File: config.mk
export PLATFORM = asap7
export DESIGN_NAME = matmul_tile_sequencer
export DESIGN_NICKNAME = d
export VERILOG_FILES = /design/src/rtl/matmul_tile_sequencer.sv
export SDC_FILE = /design/constraint.sdc
export NUM_CORES = 1
export LEC_CHECK = 0
export BUFFER_PORTS_ARGS = -buffer_cell BUFx2_ASAP7_75t_R
export CAP_MARGIN = 0
export CORE_MARGIN = 1.2
export CORE_UTILIZATION = 43
export CORNER = TC
export DETAILED_ROUTE_END_ITERATION = 10
export SETUP_SLACK_MARGIN = 5.0
export SLEW_MARGIN = 25
export SYNTH_ARGS = -nofsm -noshare
export SYNTH_HDL_FRONTEND = slang
export SYNTH_SLANG_ARGS = --single-unit
export TNS_END_PERCENT = 20
File: constraint.sdc
# times in ps, capacitances in fF
create_clock -name clk -period 2950 [get_ports clk]
set_input_delay 590 -clock clk [delete_from_list [all_inputs] [get_ports clk]]
set_output_delay 590 -clock clk [all_outputs]
set_load 5 [all_outputs]
File: src/rtl/matmul_tile_sequencer.sv
// matmul_tile_sequencer: control sequencer for the tiled multi-module matmul datapath.
//
// Walks every output tile of C in row-major order. Each tile is K inner blocks;
// each block is one ISSUE cycle (BRAM reads) followed by RUN (core enabled)
// until the core signals systolic_finish. After the last block the sequencer
// waits for the rising edge of acc_done, then presents the tile via
// out_valid/out_ready. All outputs are registered.
//
// Ports:
//   clk, rst_n            clock, synchronous active-low reset
//   start_i               one-cycle run request, honoured only in IDLE or DONE
//   cfg_k_blocks_i        inner blocks per tile (K)
//   cfg_rows_i            C tile rows (R)
//   cfg_cols_i            C tile columns (C)
//   a_rd_en_o             input BRAM read enable, shared by all ports
//   a_rd_addr_o           packed input BRAM addresses, port p in slice p
//   b_rd_en_o             weight BRAM read enable
//   b_rd_addr_o           weight BRAM address
//   core_en_o             core enable
//   core_rst_n_o          core reset, active-low
//   acc_reset_o           accumulator clear, first block of each tile
//   systolic_finish_i     per-block completion from the core
//   acc_done_i            tile accumulation complete (level)
//   out_valid_o           finished tile available
//   out_ready_i           consumer accepts the tile
//   out_row_o, out_col_o  indices of the presented tile
//   busy_o                run in progress
//   done_o                run complete
//   cfg_err_o             last start carried a zero K, R or C
module matmul_tile_sequencer #(
    parameter int TOTAL_INPUT_W = 2,
    parameter int ADDR_WIDTH_A  = 16,
    parameter int ADDR_WIDTH_B  = 16,
    parameter int CNT_WIDTH     = 16
) (
    input  logic                                  clk,
    input  logic                                  rst_n,
    input  logic                                  start_i,
    input  logic [CNT_WIDTH-1:0]                  cfg_k_blocks_i,
    input  logic [CNT_WIDTH-1:0]                  cfg_rows_i,
    input  logic [CNT_WIDTH-1:0]                  cfg_cols_i,
    output logic                                  a_rd_en_o,
    output logic [TOTAL_INPUT_W*ADDR_WIDTH_A-1:0] a_rd_addr_o,
    output logic                                  b_rd_en_o,
    output logic [ADDR_WIDTH_B-1:0]               b_rd_addr_o,
    output logic                                  core_en_o,
    output logic                                  core_rst_n_o,
    output logic                                  acc_reset_o,
    input  logic                                  systolic_finish_i,
    input  logic                                  acc_done_i,
    output logic                                  out_valid_o,
    input  logic                                  out_ready_i,
    output logic [CNT_WIDTH-1:0]                  out_row_o,
    output logic [CNT_WIDTH-1:0]                  out_col_o,
    output logic                                  busy_o,
    output logic                                  done_o,
    output logic                                  cfg_err_o
);
    localparam int PW = 2 * CNT_WIDTH;
    localparam logic [CNT_WIDTH-1:0] ONE = 1;

    typedef enum logic [2:0] {IDLE, ISSUE, RUN, WAIT_ACC, OUTPUT, DONE} state_e;

    state_e                                state_q, state_d;
    logic [CNT_WIDTH-1:0]                  k_q, k_d, row_q, row_d, col_q, col_d;
    logic [CNT_WIDTH-1:0]                  kb_q, kb_d, rows_q, rows_d, cols_q, cols_d;
    logic                                  rd_en_q, rd_en_d;
    logic [TOTAL_INPUT_W*ADDR_WIDTH_A-1:0] a_addr_q, a_addr_d;
    logic [ADDR_WIDTH_B-1:0]               b_addr_q, b_addr_d;
    logic                                  core_en_q, core_en_d;
    logic                                  core_rst_n_q, core_rst_n_d;
    logic                                  acc_reset_q, acc_reset_d;
    logic                                  acc_done_q;
    logic                                  out_valid_q, out_valid_d;
    logic [CNT_WIDTH-1:0]                  out_row_q, out_row_d, out_col_q, out_col_d;
    logic                                  busy_q, busy_d, done_q, done_d;
    logic                                  cfg_err_q, cfg_err_d;
    logic                                  last_k, last_row, last_col, acc_rise, finish_now;

    assign last_k     = k_q == kb_q - ONE;
    assign last_row   = row_q == rows_q - ONE;
    assign last_col   = col_q == cols_q - ONE;
    // acc_done is a level; only its rising edge, seen while waiting, ends a tile.
    assign acc_rise   = acc_done_i && !acc_done_q;
    assign finish_now = state_q == RUN && systolic_finish_i;

    always_comb begin
        state_d   = state_q;
        k_d       = k_q;
        row_d     = row_q;
        col_d     = col_q;
        kb_d      = kb_q;
        rows_d    = rows_q;
        cols_d    = cols_q;
        cfg_err_d = cfg_err_q;
        unique case (state_q)
            IDLE, DONE: begin
                if (start_i) begin
                    kb_d      = cfg_k_blocks_i;
                    rows_d    = cfg_rows_i;
                    cols_d    = cfg_cols_i;
                    k_d       = '0;
                    row_d     = '0;
                    col_d     = '0;
                    cfg_err_d = cfg_k_blocks_i == '0 || cfg_rows_i == '0 || cfg_cols_i == '0;
                    state_d   = cfg_err_d ? DONE : ISSUE;
                end
            end
            ISSUE: state_d = RUN;
            RUN: begin
                if (systolic_finish_i) begin
                    k_d     = last_k ? '0 : k_q + ONE;
                    state_d = last_k ? WAIT_ACC : ISSUE;
                end
            end
            WAIT_ACC: state_d = acc_rise ? OUTPUT : WAIT_ACC;
            OUTPUT: begin
                if (out_ready_i) begin
                    col_d   = last_col ? '0 : col_q + ONE;
                    row_d   = last_col ? row_q + ONE : row_q;
                    state_d = (last_col && last_row) ? DONE : ISSUE;
                end
            end
            default: state_d = IDLE;
        endcase
        // Outputs are registered, so they are derived from the state being entered.
        busy_d      = state_d != IDLE && state_d != DONE;
        done_d      = state_d == DONE;
        rd_en_d     = state_d == ISSUE;
        core_en_d   = state_d == RUN;
        acc_reset_d = state_d == ISSUE && k_d == '0;
        // Core is out of reset for the whole run except one cycle after each
        // finished block; that pulse overlaps the next ISSUE, while the BRAM
        // read is still in flight.
        core_rst_n_d = busy_d && !finish_now;
        out_valid_d  = state_d == OUTPUT;
        out_row_d    = state_d == OUTPUT ? row_d : out_row_q;
        out_col_d    = state_d == OUTPUT ? col_d : out_col_q;
        a_addr_d     = a_addr_q;
        b_addr_d     = b_addr_q;
        if (state_d == ISSUE) begin
            for (int p = 0; p < TOTAL_INPUT_W; p++)
                a_addr_d[p*ADDR_WIDTH_A +: ADDR_WIDTH_A] = ADDR_WIDTH_A'(
                    (PW'(row_d) * PW'(TOTAL_INPUT_W) + PW'(p)) * PW'(kb_d) + PW'(k_d));
            b_addr_d = ADDR_WIDTH_B'(PW'(col_d) * PW'(kb_d) + PW'(k_d));
        end
    end

    always_ff @(posedge clk) begin
        if (!rst_n) begin
            state_q      <= IDLE;
            k_q          <= '0;
            row_q        <= '0;
            col_q        <= '0;
            kb_q         <= '0;
            rows_q       <= '0;
            cols_q       <= '0;
            rd_en_q      <= 1'b0;
            a_addr_q     <= '0;
            b_addr_q     <= '0;
            core_en_q    <= 1'b0;
            core_rst_n_q <= 1'b0;
            acc_reset_q  <= 1'b0;
            acc_done_q   <= 1'b0;
            out_valid_q  <= 1'b0;
            out_row_q    <= '0;
            out_col_q    <= '0;
            busy_q       <= 1'b0;
            done_q       <= 1'b0;
            cfg_err_q    <= 1'b0;
        end else begin
            state_q      <= state_d;
            k_q          <= k_d;
            row_q        <= row_d;
            col_q        <= col_d;
            kb_q         <= kb_d;
            rows_q       <= rows_d;
            cols_q       <= cols_d;
            rd_en_q      <= rd_en_d;
            a_addr_q     <= a_addr_d;
            b_addr_q     <= b_addr_d;
            core_en_q    <= core_en_d;
            core_rst_n_q <= core_rst_n_d;
            acc_reset_q  <= acc_reset_d;
            acc_done_q   <= acc_done_i;
            out_valid_q  <= out_valid_d;
            out_row_q    <= out_row_d;
            out_col_q    <= out_col_d;
            busy_q       <= busy_d;
            done_q       <= done_d;
            cfg_err_q    <= cfg_err_d;
        end
    end

    assign a_rd_en_o    = rd_en_q;
    assign b_rd_en_o    = rd_en_q;
    assign a_rd_addr_o  = a_addr_q;
    assign b_rd_addr_o  = b_addr_q;
    assign core_en_o    = core_en_q;
    assign core_rst_n_o = core_rst_n_q;
    assign acc_reset_o  = acc_reset_q;
    assign out_valid_o  = out_valid_q;
    assign out_row_o    = out_row_q;
    assign out_col_o    = out_col_q;
    assign busy_o       = busy_q;
    assign done_o       = done_q;
    assign cfg_err_o    = cfg_err_q;
endmodule
==> results of run 1 <==
## logic make-up after synthesis
family,Yosys count
xor+xnor,327
simple gates,793
buf+inv,598
compound gates,380
fa+ha+maj,318
flops,188
## where the power goes
group	switching [mW]	internal, mW	leakage [nW]
registers	0.00445	0.0853	41.8
clock network	0.0375	0.0440	11.1
logic	0.0448	0.0328	287
total	0.0868	0.162	340
## layer usage
metal	share of wire [%]	GRT usage, %	up-vias	routed length [um]
M1	-	-	7773	-
M2	38	25.0	12500	2840
M3	50	21.1	1392	3670
M4	10	2.52	136	740
M5	2.1	1.95	0	157
M6	0	0	0	0
M7	0	0	-	0
## tightest hold or removal path, stage by stage (launching register included)
cell and delay, ps:
DFFHQNx1 52, AND2x2 22, AOI211x1 9
## metrics by stage
stage	power, mW	hold slack, ps	utilization (%)
final	0.249	70.0	45.7
after global routing	0.256	73.3	45.7
after global placement	0.169	70.5	44.6
after floorplan	0.158	66.8	-
after CTS	0.250	70.7	45.7
after detailed placement	0.170	70.7	44.6
## how the worst max path moves through the flow
stage / start / to / slack (ps) / cells after the start
6_report: out_ready_i / b_rd_addr_o[15]$_SDFFE_PN0P_ / 1027 / 36
3_5_place_dp: out_ready_i / b_rd_addr_o[15]$_SDFFE_PN0P_ / 948 / 36
4_1_cts: out_ready_i / b_rd_addr_o[15]$_SDFFE_PN0P_ / 1035 / 36
3_3_place_gp: out_ready_i / b_rd_addr_o[15]$_SDFFE_PN0P_ / 975 / 36
2_1_floorplan: start_i / b_rd_addr_o[15]$_SDFFE_PN0P_ / 1044 / 40
5_1_grt: out_ready_i / b_rd_addr_o[15]$_SDFFE_PN0P_ / 985 / 36
## layout by cell type (no fill, tap or decap), drive strengths merged, types with 69 or more instances in the layout
master  Yosys  final
AND3       84     84
FA        249    249
MAJ        69     69
AND2      272    272
DFFHQN    188    188
XOR2       87     87
XNOR2     240    240
NOR2      109    109
AO21      118    118
NAND2     142    142
OA211     129    129
BUF       147    182
INV       451    460
## state kept, by name, summed over array words and instances, names as in the netlist, 3 cells and up
register,count
col_q,16
out_row_o,16
a_rd_addr_o,32
out_col_o,16
kb_q,16
k_q,16
row_q,16
cols_q,16
b_rd_addr_o,16
rows_q,16
state_q,3
## cell type report
type,count,area [sq um]
fillers,3692,390
repair buffers,163,12.3
well taps,248,7.23
clock inverters,13,2.49
clock buffers,19,5.58
multi-input cells,1818,226
inverters,451,19.7
flip-flops and latches,188,54.8
==> metrics.txt, run 1 <==
crit-path leading delay family adder cells; pre-CTS WS 948 ps; final period utilization 65.2%; Die X 29.3 um; cell mode on critical path XNOR2x2; GRT Overall Usage 10.4%; Post-Place Cells 2868; cts hold-fix bufs 0; Crit path largest cell delay 129 ps; worst setup path category input pin to register; post-synthesis xor/xnor area fraction 16.8%; via count 21800; adder-cell share of the synthesized area 19.2%; Max FO, Critical Path 15; area fraction in compound gates after synthesis 13.3%; status finished, final reports clean; Worst R2R Start cols_q[5]$_SDFFE_PN0P_; Hold Path Class register to register; Worst Path Required 3021 ps; crit path time final 1923 ps; Cell Area, Synth 312 sq um; largest net degree at the start of global routing 128; Worst Path Buf+Inv 6; RePlAce Congestion 0.587; Max clock buf depth 2; Post-Synthesis Cells 2604; Area contributors post-synth DFFHQNx1 (18%), FAx1 (16%), XNOR2x2 (12%), AND2x2 (7.6%), INVx1 (6.3%); DRT Pass-1 Iters 4; design area 329 sq um; Worst slew margin 23.3%; Fin. Hold Viols 0; remaining antenna violation count after routing 0; simple-gate area share of the yosys netlist 23.2%; post-synth top area share 17.6%; grt ovf 0; initial drt markers 561; Layout Cells excl Fill 2900; sequential element share of the synthesized area 17.6%; Top FF cell, synth DFFHQNx1; vias per cell 7.51; synth warn 1; Total Routed Length 7410 um; layout cell share with drive strength beyond 1 40.0%; # nets final 2942; RR Endpoint b_rd_addr_o[15]$_SDFFE_PN0P_; first-pass GRT wire length 11300 um; TritonCTS Sinks 188; Commonest cells post-synth INVx1 (451), AND2x2 (271), FAx1 (249), XNOR2x2 (232), DFFHQNx1 (188); fraction of registers with async set/reset 0%; Crit. End Element register; Setup WS post-layout 1027 ps; Mapped Avg Cell Area 0.120 sq um; flops & latches, synth 188; latest clock arrival within the worst-skew pair 90 ps; Startpoint Class input pin; Pwr Density 759 nW/um^2; r2r setup slk 1333 ps; die footprint 861 sq um; post-synth top area cell DFFHQNx1; post-CTS setup buffers 0; slowest CP cell FAx1; core area 719 sq um; peak supply drop 0.000648 V; main combinational cell family by area after synthesis simple AND/OR/NAND/NOR gates; most common cell in the netlist INVx1; WL per Instance 2.56 um; Reg clk slew, reported paths 15 ps; max-slew violations 0; hold path cells 2; CP arrival 1995 ps; Slew @ Worst Pin 245 ps; total negative slack 0 ps; IO buf count 142; R2R cell count 40; CTS Buf Count 17; # setup viols final 0; CTS resizes 0; vias in the first global route 20200; leakage 340 nW; Hold Crit Start b_rd_addr_o[1]$_SDFFE_PN0P_; num rows 99; Syn Nets 2907; Synth cell types 46; H-tree Lvls 4; max frequency 520 MHz; Area Growth Syn to Fin 5.27%; die height 29.3 um; I/O pins 143; DRC Markers 0; Hold EP b_rd_addr_o[1]$_SDFFE_PN0P_; RSZ-0062 raised after global routing no; initial core utilization 43.4%; Max-cap violations 0; Worst Skew 14.9 ps; Clock Tree Root BUFx8; Area after DPL 320 sq um; CTS tree built; Antenna Cells 0; DPL Wire Length 5910 um
(Power assumes the default switching activity.)
==> run 2, diff against run 1 <==
==> constraint.sdc (replaced) <==
# times in ps, capacitances in fF
create_clock -name clk -period 1620 [get_ports clk]
set_input_delay 324 -clock clk [delete_from_list [all_inputs] [get_ports clk]]
set_output_delay 324 -clock clk [all_outputs]
set_load 5 [all_outputs]
==> metrics.txt, run 2 (synthesis gave the netlist of run 1 again) <==
fill count 3673; DPL Wire Length 6250 um; latest clock arrival within the worst-skew pair 90 ps; Area after DPL 323 sq um; design area 333 sq um; Max FO, Critical Path 7; Worst R2R Start cols_q[5]$_SDFFE_PN0P_; NetSw 0.160 mW; switching share of power 34.2%; max reg flops 32; Clk pwr share 34.2%; Antenna Cells 0; cts hold-fix bufs 0; total power 0.467 mW; Max-cap violations 0; R2R cell count 40; max-slew violations 0; Startpoint Class input pin; CTS resizes 0; Hold Crit Start b_rd_addr_o[1]$_SDFFE_PN0P_; Area Growth Syn to Fin 6.56%; Die X 29.3 um; final period utilization 96.0%; CP arrival 1618 ps; die footprint 861 sq um; RR Endpoint b_rd_addr_o[15]$_SDFFE_PN0P_; WL per Instance 2.64 um; crit-path leading delay family adder cells; slowest CP cell FAx1; Total Routed Length 7760 um; Worst Path Buf+Inv 7; Hold Path Class register to register; layout cell share with drive strength beyond 1 40.8%; Seq pwr share 35.0%; DRC Markers 0; crit path from out_ready_i; Crit path largest cell delay 125 ps; Crit. End Element register; grt ovf 0; peak supply drop 0.00141 V; hold path cells 2; worst setup path category input pin to register; Post-Place Cells 2900; commonest non-fill, non-tap cell in the layout INVx1; DRT Pass-1 Iters 6; core area 719 sq um; remaining antenna violation count after routing 0; Pwr Density 1410 nW/um^2; Power Internal 0.307 mW; RSZ-0062 raised after global routing no; initial drt markers 615; Layout Cells excl Fill 2932; vias in the first global route 20500; GRT Overall Usage 10.8%; Slew @ Worst Pin 227 ps; RePlAce Congestion 0.604; initial core utilization 43.4%; IO buf count 142; Clock Tree Root BUFx8; max frequency 643 MHz; via count 22100; Reg clk slew, reported paths 14 ps; Max clock buf depth 2; r2r setup slk 77 ps; Final Core Density 46.3%; num rows 99; Worst Path Required 1682 ps; largest net degree at the start of global routing 94; CTS Buf Count 17; vias per cell 7.55; leakage 347 nW; Worst Skew 15.2 ps; post-CTS setup buffers 0; die height 29.3 um; status finished, final reports clean; Worst slew margin 29.0%; # setup viols final 0; TritonCTS Sinks 188; Fin. Hold Viols 0; cell mode on critical path XNOR2x2; # nets final 2974; most frequent cells in the layout INVx1 (451), AND2x2 (271), FAx1 (249); H-tree Lvls 4; combinational share of power 30.7%; Hold EP b_rd_addr_o[1]$_SDFFE_PN0P_; crit path time final 1555 ps; I/O pins 143; total negative slack 0 ps; CTS tree built; first-pass GRT wire length 11700 um
[run 2: routing by layer]
metal  wire length (um)  part of all wire, %  GRT usage (%)
M3                 3750                   48           21.4
M7                    1                0.013              0
M5                  171                  2.2           2.00
M4                  811                   10           2.75
M2                 3010                   39           26.4
M6                    8                 0.10              0
[run 2: power groups by stage]
stage / logic [mW] / registers (mW) / clock network (mW)
floorplan: 0.121 / 0.166 / 0
finish: 0.144 / 0.164 / 0.160
global route: 0.150 / 0.164 / 0.166
detailed placement: 0.143 / 0.168 / 0
global placement: 0.142 / 0.168 / 0
CTS: 0.144 / 0.164 / 0.162
[run 2: per-stage QoR]
stage	setup slack, ps	hold slack [ps]
2_1_floorplan	9.11	66.8
3_3_place_gp	10.2	69.9
3_5_place_dp	-5.08	70.9
4_1_cts	78.4	71.0
5_1_grt	35.2	73.0
6_report	64.5	69.5
[run 2: area by class of cell]
class | instances | area [sq um] | share of cell area [%]
clock buffers | 20 | 6.39 | 1.92
clock inverters | 12 | 2.95 | 0.886
inverters | 451 | 19.7 | 5.93
multi-input cells | 1818 | 226 | 68.1
flip-flops and latches | 188 | 54.8 | 16.5
well taps | 248 | 7.23 | 2.17
repair buffers | 195 | 15.1 | 4.53
[run 2: worst max-delay path by stage]
stage / end / slack [ps] / depth (start not counted)
after floorplan: b_rd_addr_o[15]$_SDFFE_PN0P_ / 9 / 41
after global placement: b_rd_addr_o[15]$_SDFFE_PN0P_ / 10 / 39
after detailed placement: b_rd_addr_o[15]$_SDFFE_PN0P_ / -5 / 38
after CTS: b_rd_addr_o[15]$_SDFFE_PN0P_ / 78 / 38
after global routing: b_rd_addr_o[15]$_SDFFE_PN0P_ / 35 / 38
final: b_rd_addr_o[15]$_SDFFE_PN0P_ / 65 / 38
[run 2: worst reg2reg max path: cells and delay by family (launching register included)]
family | cells | stage delay (ps)
buf+inv | 5 | 104
simple gates | 10 | 423
fa+ha+maj | 8 | 374
flops | 1 | 87
compound gates | 8 | 236
xor+xnor | 9 | 297
==> run 3, diff against run 2 <==
--- a/config.mk
+++ b/config.mk
@@ -8,9 +8,10 @@
 export BUFFER_PORTS_ARGS = -buffer_cell BUFx2_ASAP7_75t_R
 export CAP_MARGIN = 0
 export CORE_MARGIN = 1.2
-export CORE_UTILIZATION = 43
+export CORE_UTILIZATION = 55
 export CORNER = TC
 export DETAILED_ROUTE_END_ITERATION = 10
+export PLACE_DENSITY = 0.78
 export SETUP_SLACK_MARGIN = 5.0
 export SLEW_MARGIN = 25
 export SYNTH_ARGS = -nofsm -noshare
==> metrics.txt, run 3 (synthesis gave the netlist of run 1 again) <==
status finished, final reports clean; vias per cell 7.83; TritonCTS Sinks 188; slowest CP cell FAx1; Slew @ Worst Pin 198 ps; Post-Place Cells 2821; I/O pins 143; Worst R2R Start cols_q[5]$_SDFFE_PN0P_; cts hold-fix bufs 0; Area Growth Syn to Fin 5.87%; Crit path largest cell delay 120 ps; CTS Buf Count 17; Hold EP b_rd_addr_o[1]$_SDFFE_PN0P_; max frequency 637 MHz; initial core utilization 55.9%; Max FO, Critical Path 14; vias in the first global route 21000; Reg clk slew, reported paths 15 ps; IO buf count 142; CTS tree built; Worst Skew 11.9 ps; crit path time final 1570 ps; Hold Path Class register to register; Layout Cells excl Fill 2858; Hold Crit Start b_rd_addr_o[1]$_SDFFE_PN0P_; CP arrival 1640 ps; DRT Pass-1 Iters 6; WL per Instance 2.56 um; initial drt markers 651; Worst Path Required 1689 ps; GRT Overall Usage 12.7%; Clock Tree Root BUFx8; most frequent cells in the layout INVx1 (451), AND2x2 (271), FAx1 (249); fill count 2724; Pwr Density 1390 nW/um^2; crit-path leading delay family adder cells; cell mode on critical path XNOR2x2; RePlAce Congestion 0.617; CTS resizes 0; max-slew violations 0; # nets final 2974; DPL Wire Length 5810 um; RSZ-0062 raised after global routing no; DRC Markers 0; grt ovf 0; Die X 26.2 um; remaining antenna violation count after routing 0; Crit. End Element register; total power 0.460 mW; # setup viols final 0; largest net degree at the start of global routing 136; RR Endpoint b_rd_addr_o[15]$_SDFFE_PN0P_; total negative slack 0 ps; layout cell share with drive strength beyond 1 40.8%; die footprint 687 sq um; peak supply drop 0.000748 V; core area 558 sq um; r2r setup slk 88 ps; via count 22400; Worst slew margin 38.0%; final period utilization 96.9%; Total Routed Length 7320 um; R2R cell count 40; Max clock buf depth 2; H-tree Lvls 4; post-CTS setup buffers 0; max reg flops 32; first-pass GRT wire length 11200 um; hold path cells 2; Startpoint Class input pin; Antenna Cells 0; worst setup path category input pin to register; Fin. Hold Viols 0; leakage 348 nW; die height 26.2 um; commonest non-fill, non-tap cell in the layout INVx1; Final Core Density 59.2%; crit path from out_ready_i; num rows 87; latest clock arrival within the worst-skew pair 89 ps; Max-cap violations 0; Worst Path Buf+Inv 7
[run 3: cell types whose count changed in the layout (fill, tap and decap cells not counted), sizes merged]
cell	delta
INV	+3
CKINVDC	-3
[run 3: power by group]
| group | total (mW) | internal (mW) | switching [mW] |
|---|---|---|---|
| Clock | 0.151 | 0.0846 | 0.0663 |
| Sequential | 0.164 | 0.156 | 0.00835 |
| Combinational | 0.145 | 0.0622 | 0.0827 |
| Total | 0.460 | 0.302 | 0.157 |
[run 3: layer usage]
metal | vias up | wire (um) | global-route usage (%)
M5 | 0 | 205 | 2.96
M3 | 1678 | 3830 | 27.3
M6 | 0 | 0 | 0
M2 | 12700 | 2320 | 27.6
M7 | - | 0 | 0
M1 | 7837 | - | -
M4 | 184 | 962 | 3.85
[run 3: how the worst max path moves through the flow]
stage	endpoint	slack [ps]	cells past startpoint
after floorplan	b_rd_addr_o[15]$_SDFFE_PN0P_	9	41
after global placement	b_rd_addr_o[15]$_SDFFE_PN0P_	-3	38
after detailed placement	b_rd_addr_o[15]$_SDFFE_PN0P_	-23	38
after CTS	b_rd_addr_o[15]$_SDFFE_PN0P_	69	38
after global routing	b_rd_addr_o[15]$_SDFFE_PN0P_	22	38
final	b_rd_addr_o[15]$_SDFFE_PN0P_	50	38
[run 3: cell type report]
class,instances,area [sq um],area share (%)
flip-flops and latches,188,54.8,16.6
repair buffers,195,16.2,4.89
clock buffers,20,6.02,1.82
clock inverters,12,2.20,0.666
inverters,451,19.7,5.97
well taps,174,5.07,1.54
multi-input cells,1818,226,68.5
[run 3: per-stage QoR]
step | area, sq um | hold slack (ps) | setup slack, ps
global placement | 321 | 70.3 | -2.55
floorplan | 312 | 66.8 | 9.11
finish | 330 | 70.4 | 49.9
CTS | 329 | 70.7 | 68.6
detailed placement | 321 | 70.7 | -22.8
global route | 330 | 74.0 | 21.9
[run 3: worst register-to-register path: cells and delay by family (launching register included)]
kind | cells | stage delay, ps
flops | 1 | 84
compound gates | 8 | 247
fa+ha+maj | 8 | 369
buf+inv | 5 | 104
simple gates | 10 | 423
xor+xnor | 9 | 296
